$ cat src/rtl/ro_freq_meter_pkg.sv
// Shared types and default parameters for the ring-oscillator frequency meter.
package ro_freq_meter_pkg;

    localparam int unsigned DEF_CNT_W       = 16;
    localparam int unsigned DEF_WIN_W       = 16;
    localparam int unsigned DEF_SYNC_STAGES = 2;
    localparam int unsigned SYNC_STAGES_MIN = 2;
    localparam int unsigned SYNC_STAGES_MAX = 3;

    typedef enum logic [1:0] {
        ST_IDLE   = 2'd0,
        ST_GATE   = 2'd1,
        ST_REPORT = 2'd2
    } state_e;

endpackage

$ cat src/rtl/ro_freq_meter_if.sv
// Request/result bundle between a measurement requester (master) and the meter (slave).
interface ro_freq_meter_if #(
    parameter int unsigned CNT_W = ro_freq_meter_pkg::DEF_CNT_W,
    parameter int unsigned WIN_W = ro_freq_meter_pkg::DEF_WIN_W
);
    logic             start;
    logic [WIN_W-1:0] window_len;
    logic             busy;
    logic             done;
    logic [CNT_W-1:0] count;
    logic             overflow;

    modport master (
        output start, window_len,
        input  busy, done, count, overflow
    );

    modport slave (
        input  start, window_len,
        output busy, done, count, overflow
    );
endinterface

$ cat src/rtl/ro_freq_meter_edge_sync.sv
// Synchronizes the asynchronous oscillator input and flags its rising edges.
module ro_edge_sync
    import ro_freq_meter_pkg::*;
#(
    parameter int unsigned SYNC_STAGES = DEF_SYNC_STAGES
) (
    input  logic clk,
    input  logic rst_n,
    input  logic osc_in,
    output logic edge_p
);

    if ((SYNC_STAGES < SYNC_STAGES_MIN) || (SYNC_STAGES > SYNC_STAGES_MAX)) begin : g_bad_stages
        $error("ro_edge_sync: SYNC_STAGES out of range");
    end

    logic [SYNC_STAGES-1:0] sync_q;
    logic                   hist_q;

    always_ff @(posedge clk) begin
        if (!rst_n) begin
            sync_q <= '0;
            hist_q <= 1'b0;
        end else begin
            sync_q <= {sync_q[SYNC_STAGES-2:0], osc_in};
            hist_q <= sync_q[SYNC_STAGES-1];
        end
    end

    assign edge_p = sync_q[SYNC_STAGES-1] & ~hist_q;

endmodule

$ cat src/rtl/ro_freq_meter.sv
// Counts ring-oscillator rising edges over a programmable clk-cycle gate window.
// RO_FREQ_CONTINUOUS_EN: REPORT re-arms GATE with the last captured window length.
module ro_freq_meter
    import ro_freq_meter_pkg::*;
#(
    parameter int unsigned CNT_W       = DEF_CNT_W,
    parameter int unsigned WIN_W       = DEF_WIN_W,
    parameter int unsigned SYNC_STAGES = DEF_SYNC_STAGES
) (
    input  logic            clk,
    input  logic            rst_n,
    input  logic            osc_in,
    ro_freq_meter_if.slave  bus
);

    logic             edge_p;
    state_e           state_q, state_d;
    logic [WIN_W-1:0] win_cnt_q, win_cnt_d;
    logic [CNT_W-1:0] edge_cnt_q, edge_cnt_d;
    logic             ovf_q, ovf_d;
    logic [CNT_W-1:0] count_q, count_d;
    logic             overflow_q, overflow_d;
`ifdef RO_FREQ_CONTINUOUS_EN
    logic [WIN_W-1:0] win_len_q, win_len_d;
`endif

    ro_edge_sync #(
        .SYNC_STAGES(SYNC_STAGES)
    ) u_edge_sync (
        .clk    (clk),
        .rst_n  (rst_n),
        .osc_in (osc_in),
        .edge_p (edge_p)
    );

    always_ff @(posedge clk) begin
        if (!rst_n) begin
            state_q    <= ST_IDLE;
            win_cnt_q  <= '0;
            edge_cnt_q <= '0;
            ovf_q      <= 1'b0;
            count_q    <= '0;
            overflow_q <= 1'b0;
`ifdef RO_FREQ_CONTINUOUS_EN
            win_len_q  <= '0;
`endif
        end else begin
            state_q    <= state_d;
            win_cnt_q  <= win_cnt_d;
            edge_cnt_q <= edge_cnt_d;
            ovf_q      <= ovf_d;
            count_q    <= count_d;
            overflow_q <= overflow_d;
`ifdef RO_FREQ_CONTINUOUS_EN
            win_len_q  <= win_len_d;
`endif
        end
    end

    always_comb begin
        state_d    = state_q;
        win_cnt_d  = win_cnt_q;
        edge_cnt_d = edge_cnt_q;
        ovf_d      = ovf_q;
        count_d    = count_q;
        overflow_d = overflow_q;
`ifdef RO_FREQ_CONTINUOUS_EN
        win_len_d  = win_len_q;
`endif
        unique case (state_q)
            ST_IDLE: begin
                if (bus.start) begin
                    win_cnt_d  = bus.window_len;
                    edge_cnt_d = '0;
                    ovf_d      = 1'b0;
`ifdef RO_FREQ_CONTINUOUS_EN
                    win_len_d  = bus.window_len;
`endif
                    if (bus.window_len == '0) begin
                        state_d    = ST_REPORT;
                        count_d    = '0;
                        overflow_d = 1'b0;
                    end else begin
                        state_d = ST_GATE;
                    end
                end
            end
            ST_GATE: begin
                if (edge_p) begin
                    if (edge_cnt_q == '1) begin
                        ovf_d = 1'b1;
                    end else begin
                        edge_cnt_d = edge_cnt_q + CNT_W'(1);
                    end
                end
                win_cnt_d = win_cnt_q - WIN_W'(1);
                // Results take the final cycle's edge into account.
                if (win_cnt_q == WIN_W'(1)) begin
                    state_d    = ST_REPORT;
                    count_d    = edge_cnt_d;
                    overflow_d = ovf_d;
                end
            end
            ST_REPORT: begin
`ifdef RO_FREQ_CONTINUOUS_EN
                win_cnt_d  = win_len_q;
                edge_cnt_d = '0;
                ovf_d      = 1'b0;
                state_d    = (win_len_q == '0) ? ST_REPORT : ST_GATE;
`else
                state_d    = ST_IDLE;
`endif
            end
            default: state_d = ST_IDLE;
        endcase
    end

    assign bus.busy     = (state_q != ST_IDLE);
    assign bus.done     = (state_q == ST_REPORT);
    assign bus.count    = count_q;
    assign bus.overflow = overflow_q;

endmodule

$ cat src/flat_wrapper.sv
// flat-port wrapper written by rule: the top's interface ports become plain ports
module ro_freq_meter_flat import ro_freq_meter_pkg::*;
#(
    parameter int unsigned CNT_W       = DEF_CNT_W,
    parameter int unsigned WIN_W       = DEF_WIN_W,
    parameter int unsigned SYNC_STAGES = DEF_SYNC_STAGES
)
  (clk, rst_n, osc_in, bus_start, bus_window_len, bus_busy, bus_done, bus_count, bus_overflow);
  ro_freq_meter_if #(.CNT_W(CNT_W), .WIN_W(WIN_W)) bus_i ();
  input  logic clk;
  input  logic rst_n;
  input  logic osc_in;
  input wire logic [$bits(bus_i.start)-1:0] bus_start;
  input wire logic [$bits(bus_i.window_len)-1:0] bus_window_len;
  output wire logic [$bits(bus_i.busy)-1:0] bus_busy;
  output wire logic [$bits(bus_i.done)-1:0] bus_done;
  output wire logic [$bits(bus_i.count)-1:0] bus_count;
  output wire logic [$bits(bus_i.overflow)-1:0] bus_overflow;
  assign bus_i.start = bus_start;
  assign bus_i.window_len = bus_window_len;
  assign bus_busy = bus_i.busy;
  assign bus_done = bus_i.done;
  assign bus_count = bus_i.count;
  assign bus_overflow = bus_i.overflow;
  ro_freq_meter #(.CNT_W(CNT_W), .WIN_W(WIN_W), .SYNC_STAGES(SYNC_STAGES)) u_core (.clk(clk), .rst_n(rst_n), .osc_in(osc_in), .bus(bus_i));
endmodule
$ cat config.mk
export PLATFORM = asap7
export DESIGN_NAME = ro_freq_meter_flat
export DESIGN_NICKNAME = d
export VERILOG_FILES = /design/src/rtl/ro_freq_meter_pkg.sv /design/src/rtl/ro_freq_meter_if.sv /design/src/rtl/ro_freq_meter_edge_sync.sv /design/src/rtl/ro_freq_meter.sv /design/src/flat_wrapper.sv
export SDC_FILE = /design/constraint.sdc
export NUM_CORES = 1
export LEC_CHECK = 0
export BUFFER_PORTS_ARGS = -buffer_cell BUFx4_ASAP7_75t_R
export CORE_MARGIN = 1
export CORE_UTILIZATION = 53
export CORNER = TC
export CTS_CLUSTER_DIAMETER = 5
export DETAILED_ROUTE_END_ITERATION = 16
export GPL_ROUTABILITY_DRIVEN = 0
export GPL_TIMING_DRIVEN = 0
export PLACE_DENSITY = 0.78
export SLEW_MARGIN = 20
export SYNTH_ARGS = -nofsm -noshare
export SYNTH_HDL_FRONTEND = slang
export SYNTH_SLANG_ARGS = --single-unit
$ cat constraint.sdc
# times in ps, capacitances in fF
create_clock -name clk -period 290 [get_ports clk]
set_input_delay 14.5 -clock clk [delete_from_list [all_inputs] [get_ports clk]]
set_output_delay 14.5 -clock clk [all_outputs]
set_load 2 [all_outputs]
==> results of run 1 <==
==> per-stage QoR <==
step                      hold WS (ps)  setup WS, ps  utilization  std cells
after global placement           45.02        -29.45       0.6081        446
after detailed placement         45.25        -31.47       0.6081        446
after floorplan                  20.55        -17.44            -        343
after global routing             1.132        -18.79       0.6700        493
final                            1.300        -14.34       0.6700        493
after CTS                       0.4658        -12.40       0.6610        489
==> registers in the layout (all words and copies together), names as in the netlist <==
register	cells
u_core.bus.count	16
u_core.edge_cnt_q	16
u_core.win_cnt_q	16
u_core.state_q	2
u_core.u_edge_sync.sync_q	2
u_core.bus.overflow	1
u_core.ovf_q	1
u_core.u_edge_sync.hist_q	1
==> critical path, stage by stage, from the launching register on <==
cell	delay, ps
DFFHQNx1	63
OR3x1	35
OR4x2	58
OR5x1	62
AO21x1	26
AO21x2	29
OAI22x1	16
==> layout make-up <==
class | instances | area share
Multi-Input combinational cell | 223 | 0.4471
Sequential cell | 55 | 0.2997
Timing Repair Buffer | 77 | 0.1371
Inverter | 49 | 0.04114
Tap cell | 66 | 0.03597
Buffer | 16 | 0.02262
Clock buffer | 6 | 0.01499
Clock inverter | 1 | 0.001362
==> timing repair <==
| action | in CTS | in global routing |
|---|---|---|
| setup buffers | 28 | 4 |
| hold buffers | 8 | 0 |
| pin swaps | 19 | 15 |
| endpoints found under the setup margin | 33 | 32 |
| endpoints found under the hold margin | 7 | 0 |
| resized for setup | 6 | 8 |
==> power groups by stage <==
| stage | Combinational (mW) | Clock (mW) | Sequential (mW) |
|---|---|---|---|
| 2_1_floorplan | 0.0787 | 0 | 0.254 |
| 3_3_place_gp | 0.0974 | 0 | 0.255 |
| 3_5_place_dp | 0.0985 | 0 | 0.255 |
| 4_1_cts | 0.108 | 0.126 | 0.243 |
| 5_1_grt | 0.118 | 0.131 | 0.243 |
| 6_report | 0.113 | 0.125 | 0.243 |
==> cells by family after synthesis <==
group,after synthesis,share of synthesized area
compound gates,96,0.2588
xor+xnor,7,0.02653
buf+inv,65,0.07891
flops,55,0.3741
simple gates,120,0.2616
==> metal layers <==
layer,track usage,vias to the layer above
M1,-,1375
M2,0.2112,1855
M3,0.2214,201
M4,0.02346,23
M5,0.01992,0
M6,0,0
M7,0,-
==> cell usage after synthesis (all sizes together) <==
master / n / share of area
AND2: 23 / 0.047
AND3: 16 / 0.033
AND4: 9 / 0.021
AO21: 18 / 0.037
AO22: 3 / 0.0095
AO221: 2 / 0.0068
AO32: 17 / 0.047
AOI21: 7 / 0.019
AOI22: 4 / 0.014
AOI221: 1 / 0.0048
BUF: 16 / 0.028
DFFHQN: 55 / 0.37
INV: 49 / 0.051
NAND2: 17 / 0.035
NOR2: 14 / 0.029
NOR3: 1 / 0.0037
OA21: 17 / 0.040
OA211: 10 / 0.027
OA22: 1 / 0.0034
OAI21: 6 / 0.016
OAI22: 10 / 0.034
OR2: 10 / 0.024
OR3: 16 / 0.033
OR4: 10 / 0.025
OR5: 4 / 0.011
XNOR2: 5 / 0.019
XOR2: 2 / 0.0075
==> worst paths after layout <==
path,startpoint,endpoint,slack [ps]
setup reg to reg,u_core.edge_cnt_q[4],u_core.bus.count[14],-14
hold / removal,rst_n,u_core.edge_cnt_q[5],1
setup / recovery,u_core.edge_cnt_q[4],u_core.bus.count[14],-14
hold reg to reg,u_core.u_edge_sync.sync_q[0],u_core.u_edge_sync.sync_q[1],48
==> summary.txt, run 1 <==
Drt
  – WL final: slightly below 1000 um
  – DR DRC count: 0
  – DR WL M4: between 80 and 90 um
  – Mean routed wirelength per cell: 1.953 um
  – Iteration-0 DRC Markers: 68
  – Via/cell ratio: about 7
  – Number of iterations in the first detailed-routing pass: 3
  – Post-DRT Antenna Nets: 0
  – DR top layer: M5
  – Vias: ~3500
  – Routed M2 length: approximately 340 um
  – M3 WL post-DR: around 520 um

Power and ir drop
  – Leakage Power: around 54 nW
  – P_int: between 300 and 400 uW
  – Sw Share: 0.2856
  – VDD IR-drop max: about 3.6 mV
  – Power Density: between 8000 and 9000 nW/um^2
  – Seq pwr share: 0.505
  – Clk pwr share: 0.259
  – Overall power: roughly 480 uW
  – Comb power frac: 0.236
  – Psw: between 100 and 150 uW

GRT
  – Vias in the first global route: approximately 3300
  – First-pass GRT wire length: ~1600 um
  – Largest net degree at the start of global routing: 17
  – GRT Total Usage: 0.09907
  – Global route total overflow: 0

Clock network
  – Max H-tree Level: 2
  – CTS root buf: BUFx2
  – Clock Path Buffers: 2
  – TritonCTS clock tree: built
  – Clock sinks: 55
  – Later-pin clock latency in the skew report: 61 ps
  – Num CTS Buffers: 5
  – Clk slew on worst S/H paths: ~50 ps

STA
  – Final setup viols: 14
  – Crit share post-route: 1.049
  – Rel. slew slack: 0.7461
  – Final Max Slew Viols: 0
  – Clock skew: about 8.3 ps
  – Fin Setup TNS: -72.17 ps
  – Slew @ Worst Pin: approximately 81 ps
  – RSZ-0062 raised after global routing: yes
  – Worst setup margin: -14.34 ps
  – Peak Freq: roughly 3300 MHz
  – Final Hold Vio Count: 0
  – Tmin final: roughly 300 ps

Cells and area
  – Reg area: roughly 16 um^2
  – NumNets Final: approximately 450
  – Footprint of the multi-input gates: ~24 um^2
  – Share of layout cells above drive strength 1: 0.4262
  – Commonest cells after routing, fill and taps aside: 55 x DFFHQNx1, 48 x INVx1, 37 x BUFx4
  – Ant. Diodes: 0
  – Fill count: 434
  – Area Overhead vs Synth: 24.83%
  – Commonest non-fill, non-tap cell in the layout: DFFHQNx1
  – Final instance area: ~54 um^2

Yosys
  – Syn_nets: roughly 360
  – Post-Syn Instances: approximately 340
  – Avg Cell Area, Syn: 0.1250 um^2
  – Sequential share of the synthesized area: 0.3741
  – Synthesized area: between 40 and 50 um^2
  – Netlist cell types: 36
  – Yosys warnings: 1
  – FF+latch count, synth: 55

Floorplan
  – Die area: between 100 and 150 um^2
  – Core Area: between 70 and 80 um^2
  – IO Pins: 39
  – DIE WIDTH: approximately 11 um
  – Die height: 10.99 um
  – Initial core utilization: 0.5367
  – Row cnt: 33

Setup path
  – R2R depth: 6
  – Startpoint types: flop
  – Req. time, crit path: 335 ps
  – Critical setup path kind: reg2reg
  – Crit. End Element: flop
  – CP Data Arrival Time: 349 ps
  – Crit-path max FO: 7

Status
  – Violated checks: setup timing
  – Status: finished with violations

Flow run
  – Max-cap viol count: 0

Hold path
  – Worst Hold Depth: 3
  – Hold crit path type: in2reg

Place
  – Post-DP Area: 48.57 um^2
  – Final HPWL DP: between 600 and 700 um
  – I/O Buffers: 37
No activity file was read; power rests on OpenSTA's default activity.
==> inputs of run 2 (changes only) <==
--- a/config.mk
+++ b/config.mk
@@ -7,13 +7,12 @@
 export LEC_CHECK = 0
 export BUFFER_PORTS_ARGS = -buffer_cell BUFx4_ASAP7_75t_R
 export CORE_MARGIN = 1
-export CORE_UTILIZATION = 53
+export CORE_UTILIZATION = 45
 export CORNER = TC
 export CTS_CLUSTER_DIAMETER = 5
 export DETAILED_ROUTE_END_ITERATION = 16
 export GPL_ROUTABILITY_DRIVEN = 0
-export GPL_TIMING_DRIVEN = 0
-export PLACE_DENSITY = 0.78
+export PLACE_DENSITY = 0.66
 export SLEW_MARGIN = 20
 export SYNTH_ARGS = -nofsm -noshare
 export SYNTH_HDL_FRONTEND = slang
==> constraint.sdc (replaced) <==
# times in ps, capacitances in fF
create_clock -name clk -period 365 [get_ports clk]
set_input_delay 18.25 -clock clk [delete_from_list [all_inputs] [get_ports clk]]
set_output_delay 18.25 -clock clk [all_outputs]
set_load 2 [all_outputs]
==> summary.txt, run 2 (synthesized netlist as in run 1, its figures left out) <==
STA
  – Slew @ Worst Pin: 112.2 ps (+30.93 ps)
  – Tmin final: 330.3 ps (+25.99 ps)
  – Final setup viols: 0 (-14)
  – Final Hold Vio Count: 0 (unchanged)
  – Crit share post-route: 0.9050 (-0.1444)
  – Clock skew: 9.582 ps (+1.327 ps)
  – Fin Setup TNS: 0 ps (+72.17 ps)
  – RSZ-0062 raised after global routing: no
  – Rel. slew slack: 0.6495 (-0.09665)
  – Final Max Slew Viols: 0 (unchanged)
  – Peak Freq: 3027 MHz (-7.9%)

Floorplan
  – Die height: 11.76 um (+7.0%)
  – Row cnt: 35 (+6.1%)
  – DIE WIDTH: 11.76 um (+7.0%)
  – Die area: 138.3 um^2 (+14%)
  – Core Area: 91.85 um^2 (+15%)
  – IO Pins: 39 (unchanged)
  – Initial core utilization: 0.4667 (-0.07003)

Cells and area
  – NumNets Final: 409 (-8.5%)
  – Commonest cells after routing, fill and taps aside: 55 x DFFHQNx1, 48 x INVx1, 38 x BUFx4
  – Share of layout cells above drive strength 1: 0.3564 (-0.06982)
  – Footprint of the multi-input gates: 23.44 um^2 (-2.0%)
  – Final instance area: 49.64 um^2 (-7.2%)
  – Fill count: 482 (+11%)
  – Ant. Diodes: 0 (unchanged)
  – Area Overhead vs Synth: 15.82%
  – Commonest non-fill, non-tap cell in the layout: DFFHQNx1
  – Reg area: 16.04 um^2 (unchanged)

Clock network
  – Clock Path Buffers: 2 (unchanged)
  – Setup bufs post-CTS: 0 (-100%)
  – CTS root buf: BUFx2
  – Clock sinks: 55 (unchanged)
  – Num CTS Buffers: 5 (unchanged)
  – Max H-tree Level: 2 (unchanged)
  – Later-pin clock latency in the skew report: 63 ps (+2 ps)
  – Clk slew on worst S/H paths: 58 ps (+7 ps)
  – TritonCTS clock tree: built

Setup path
  – Crit-path max FO: 9 (+2)
  – Critical Path End: u_core.bus.count[14]
  – R2R depth: 6 (unchanged)
  – Startpoint types: flop
  – Crit path max-delay family: simple AND/OR/NAND/NOR gates
  – Slowest-stage cell, CP: DFFHQNx1
  – Req. time, crit path: 408 ps (+73 ps)
  – Slowest stage delay, CP: 78 ps (+15 ps)
  – Cell chain of the critical path: OR3x1 -> OR4x2 -> OR5x1 -> AO21x1 -> AO21x2 -> OAI22x1
  – Worst path bufs/invs: 0 (unchanged)
  – Critical path depth: 6 (unchanged)
  – Reg-to-Reg End: u_core.bus.count[14]
  – Reg2Reg Setup Slack: 35 ps (+49 ps)
  – Critical path launch point: u_core.edge_cnt_q[3]
  – Crit. End Element: flop
  – Critical setup path kind: reg2reg
  – CP Data Arrival Time: 374 ps (+24 ps)
  – Worst r2r src: u_core.edge_cnt_q[3]

GRT
  – Vias in the first global route: 3109 (-6.1%)
  – First-pass GRT wire length: 1468 um (-5.3%)
  – Largest net degree at the start of global routing: 38 (+21)
  – GRT Total Usage: 0.08142 (-0.01765)
  – Global route total overflow: 0 (unchanged)

Drt
  – Number of iterations in the first detailed-routing pass: 3 (unchanged)
  – DR DRC count: 0 (unchanged)
  – Via/cell ratio: 6.965 (-0.58%)
  – DR WL M4: 61 um (-29%)
  – WL final: 891 um (-7.5%)
  – Post-DRT Antenna Nets: 0 (unchanged)
  – Iteration-0 DRC Markers: 90 (+32%)
  – Routed M2 length: 354 um (+3.8%)
  – Mean routed wirelength per cell: 1.937 um (-0.84%)
  – Vias: 3204 (-7.2%)
  – M3 WL post-DR: 459 um (-11%)

Place
  – Final HPWL DP: 656 um (-3.3%)
  – Post-DP Area: 48.39 um^2 (-0.36%)
  – I/O Buffers: 38 (+2.7%)

Status
  – Status: completed

Power and ir drop
  – Seq pwr share: 0.547 (+0.042)
  – P_int: 246.8 uW (-28%)
  – VDD IR-drop max: 1.902 mV (-47%)
  – Comb power frac: 0.222 (-0.014)
  – Sw Share: 0.3065 (+0.02088)
  – Clk pwr share: 0.231 (-0.028)
  – Overall power: 355.9 uW (-26%)
  – Leakage Power: 45.79 nW (-15%)
  – Psw: 109.1 uW (-21%)
  – Power Density: 7169 nW/um^2 (-20%)

Hold path
  – Hold crit path type: in2reg

Flow run
  – Max-cap viol count: 0 (unchanged)
[run 2: cell count changes in the layout (fill, tap and decap cells not counted), sizes merged]
cell and change:
BUF -38, INV +1
[run 2: how the worst min path moves through the flow]
| stage | startpoint | end | slack [ps] | cells past startpoint |
|---|---|---|---|---|
| after detailed placement | osc_in | u_core.u_edge_sync.sync_q[0] | 49 | 2 |
| after global placement | osc_in | u_core.u_edge_sync.sync_q[0] | 49 | 2 |
| after floorplan | osc_in | u_core.u_edge_sync.sync_q[0] | 24 | 1 |
| final | rst_n | u_core.edge_cnt_q[12] | 2 | 2 |
| after CTS | bus_window_len[11] | u_core.win_cnt_q[11] | 0.6 | 3 |
| after global routing | rst_n | u_core.edge_cnt_q[12] | 2 | 2 |
[run 2: metrics by stage]
stage          hold WS (ps)  std cells  setup slack [ps]  utilization
3_5_place_dp          49.10        444             45.70       0.5268
2_1_floorplan         24.30        343             55.84            -
5_1_grt               2.144        460             30.62       0.5405
6_report              1.913        460             34.67       0.5405
3_3_place_gp          48.80        444             48.49       0.5268
4_1_cts              0.6101        459             38.68       0.5397
[run 2: repair_timing]
action / CTS / global route
hold buffers: 7 / 1
gates resized for setup: 0 / 0
endpoints found under the hold margin: 6 / 1
[run 2: cell type report]
type                            instances  area share
Inverter                               49     0.04435
Timing Repair Buffer                   55      0.1057
Clock inverter                          2    0.003818
Clock buffer                            6    0.009692
Multi-Input combinational cell        223      0.4722
Tap cell                               70     0.04112
Sequential cell                        55      0.3231
[run 2: routing by layer]
| metal | up-vias | GRT usage | share of wire |
|---|---|---|---|
| M1 | 1300 | - | - |
| M3 | 135 | 0.1759 | 0.52 |
| M2 | 1750 | 0.1835 | 0.40 |
| M5 | 0 | 0.01301 | 0.018 |
| M4 | 19 | 0.02046 | 0.068 |
| M6 | 0 | 0 | 0 |
| M7 | - | 0 | 0 |
[run 2: power by group through the flow]
stage | clock (mW) | sequential [mW] | combinational (mW)
final | 0.0824 | 0.195 | 0.0790
after global routing | 0.0878 | 0.195 | 0.0829
after CTS | 0.0835 | 0.194 | 0.0786
after detailed placement | 0 | 0.203 | 0.0773
after global placement | 0 | 0.203 | 0.0770
after floorplan | 0 | 0.202 | 0.0626
[run 2: worst register-to-register path, stage delays in order (launching register included)]
cell and delay [ps]:
DFFHQNx1 78, OR3x1 40, OR4x2 61, OR5x1 64, AO21x1 27, AO21x2 29, OAI22x1 16
==> inputs of run 3 (changes only) <==
--- a/config.mk
+++ b/config.mk
@@ -9,6 +9,7 @@
 export CORE_MARGIN = 1
 export CORE_UTILIZATION = 45
 export CORNER = TC
+export CTS_BUF_LIST = BUFx8_ASAP7_75t_R
 export CTS_CLUSTER_DIAMETER = 5
 export DETAILED_ROUTE_END_ITERATION = 16
 export GPL_ROUTABILITY_DRIVEN = 0
==> summary.txt, run 3 (synthesized netlist as in run 1, its figures left out) <==
Place
  – Final HPWL DP: 656 um (unchanged)
  – I/O Buffers: 38 (unchanged)
  – Post-DP Area: 48.39 um^2 (unchanged)

Setup path
  – Critical setup path kind: reg2reg
  – Slowest-stage cell, CP: DFFHQNx1
  – Worst r2r src: u_core.edge_cnt_q[3]
  – Req. time, crit path: 399 ps (-9 ps)
  – Crit. End Element: flop
  – Reg2Reg Setup Slack: 42 ps (+8 ps)
  – Slowest stage delay, CP: 71 ps (-8 ps)
  – Crit-path max FO: 9 (unchanged)
  – Startpoint types: flop
  – CP Data Arrival Time: 357 ps (-17 ps)
  – Cell chain of the critical path: OR3x1 -> OR4x2 -> OR5x1 -> AO21x1 -> AO21x2 -> OAI22x1
  – Reg-to-Reg End: u_core.bus.count[14]
  – R2R depth: 6 (unchanged)

GRT
  – GRT Total Usage: 0.08100 (-0.0004188)
  – Vias in the first global route: 3073 (-1.2%)
  – First-pass GRT wire length: 1460 um (-0.54%)
  – Global route total overflow: 0 (unchanged)
  – Largest net degree at the start of global routing: 38 (unchanged)

Cells and area
  – Fill count: 488 (+1.2%)
  – NumNets Final: 402 (-1.7%)
  – Commonest non-fill, non-tap cell in the layout: DFFHQNx1
  – Area Overhead vs Synth: 15.95%
  – Ant. Diodes: 0 (unchanged)
  – Share of layout cells above drive strength 1: 0.3446 (-0.01176)
  – Commonest cells after routing, fill and taps aside: 55 x DFFHQNx1, 48 x INVx1, 38 x BUFx4
  – Final instance area: 49.70 um^2 (+0.12%)

Flow run
  – Max-cap viol count: 0 (unchanged)

Floorplan
  – Core Area: 91.85 um^2 (unchanged)
  – Die height: 11.76 um (unchanged)
  – Die area: 138.3 um^2 (unchanged)
  – Initial core utilization: 0.4667 (unchanged)
  – IO Pins: 39 (unchanged)
  – Row cnt: 35 (unchanged)
  – DIE WIDTH: 11.76 um (unchanged)

Power and ir drop
  – VDD IR-drop max: 3.293 mV (+73%)
  – Leakage Power: 46.27 nW (+1.0%)
  – Power Density: 7934 nW/um^2 (+11%)
  – Overall power: 394.3 uW (+11%)

Drt
  – Vias: 3185 (-0.59%)
  – Via/cell ratio: 7.031 (+0.94%)
  – WL final: 887 um (-0.45%)
  – Iteration-0 DRC Markers: 83 (-7.8%)
  – Mean routed wirelength per cell: 1.958 um (+1.1%)
  – DR DRC count: 0 (unchanged)
  – Post-DRT Antenna Nets: 0 (unchanged)
  – Number of iterations in the first detailed-routing pass: 3 (unchanged)

Status
  – Status: completed

STA
  – Final Hold Vio Count: 0 (unchanged)
  – RSZ-0062 raised after global routing: no
  – Peak Freq: 3100 MHz (+2.4%)
  – Rel. slew slack: 0.6488 (about the same)
  – Slew @ Worst Pin: 112.4 ps (+0.2070 ps)
  – Final Max Slew Viols: 0 (unchanged)
  – Tmin final: 322.6 ps (-7.753 ps)
  – Crit share post-route: 0.8838 (-0.02124)
  – Final setup viols: 0 (unchanged)
  – Clock skew: 5.023 ps (-4.559 ps)
  – Fin Setup TNS: 0 ps (unchanged)

Clock network
  – Clock sinks: 55 (unchanged)
  – CTS root buf: BUFx8
  – Max H-tree Level: 2 (unchanged)
  – TritonCTS clock tree: built
  – Clk slew on worst S/H paths: 20 ps (-38 ps)
  – Later-pin clock latency in the skew report: 52 ps (-11 ps)
  – Clock Path Buffers: 2 (unchanged)
  – Setup bufs post-CTS: 0 (unchanged)
  – Num CTS Buffers: 5 (unchanged)

Hold path
  – Hold crit path type: in2reg
  – Worst Hold Depth: 3 (+1)
  – Hold path endpoint: u_core.u_edge_sync.sync_q[0]
  – Hold_sp: osc_in
## run 3: cell types whose count changed in the layout (fill, tap and decap cells not counted)
cell    before  now
BUFx8        0    6
BUFx2       13    1
BUFx4f       1    0
## run 3: metal layers
layer / vias to the layer above / GRT usage / wire (um)
M7: - / 0 / 0
M1: 1286 / - / -
M6: 0 / 0 / 0
M4: 19 / 0.02134 / 60
M2: 1744 / 0.1821 / 355
M5: 0 / 0.01362 / 17
M3: 136 / 0.1741 / 455
## run 3: through the flow
step                      setup slack, ps  std cells  hold WS [ps]    util
after floorplan                     55.84        343         24.30       -
after global placement              48.49        444         48.80  0.5268
after detailed placement            45.70        444         49.10  0.5268
after CTS                           46.68        453         10.28  0.5411
after global routing                38.68        453         10.02  0.5411
final                               42.43        453         10.80  0.5411
## run 3: final cells by class
cell class / instances / area, um^2 / area share
repair buffers: 48 / 4.739 / 0.09534
well taps: 70 / 2.041 / 0.04107
inverters: 49 / 2.202 / 0.04429
clock buffers: 6 / 1.050 / 0.02112
flip-flops and latches: 55 / 16.04 / 0.3227
clock inverters: 2 / 0.1895 / 0.003813
multi-input cells: 223 / 23.44 / 0.4717
## run 3: repair_timing
action	CTS	global route
hold buffers	1	0
resized for setup	0	0
endpoints found under the hold margin	1	0
## run 3: critical path: cells and delay by family (launching register included)
| kind | cells | cell delay (ps) |
|---|---|---|
| compound gates | 3 | 71 |
| flops | 1 | 71 |
| simple gates | 3 | 164 |
## run 3: report_power, final
group	internal [mW]	switching, mW	total [mW]
logic	0.0365	0.0412	0.0778
clock network	0.0593	0.0617	0.121
registers	0.188	0.00766	0.196
total	0.284	0.111	0.394
## run 3: how the worst max path moves through the flow
stage,from,endpoint,slack (ps),cells past startpoint
after floorplan,u_core.edge_cnt_q[3],u_core.bus.count[9],56,6
final,u_core.edge_cnt_q[3],u_core.bus.count[14],42,6
after detailed placement,u_core.edge_cnt_q[3],u_core.bus.count[9],46,6
after global placement,u_core.edge_cnt_q[3],u_core.bus.count[9],48,6
after global routing,u_core.edge_cnt_q[3],u_core.bus.count[14],39,6
after CTS,u_core.edge_cnt_q[3],u_core.bus.count[14],47,6
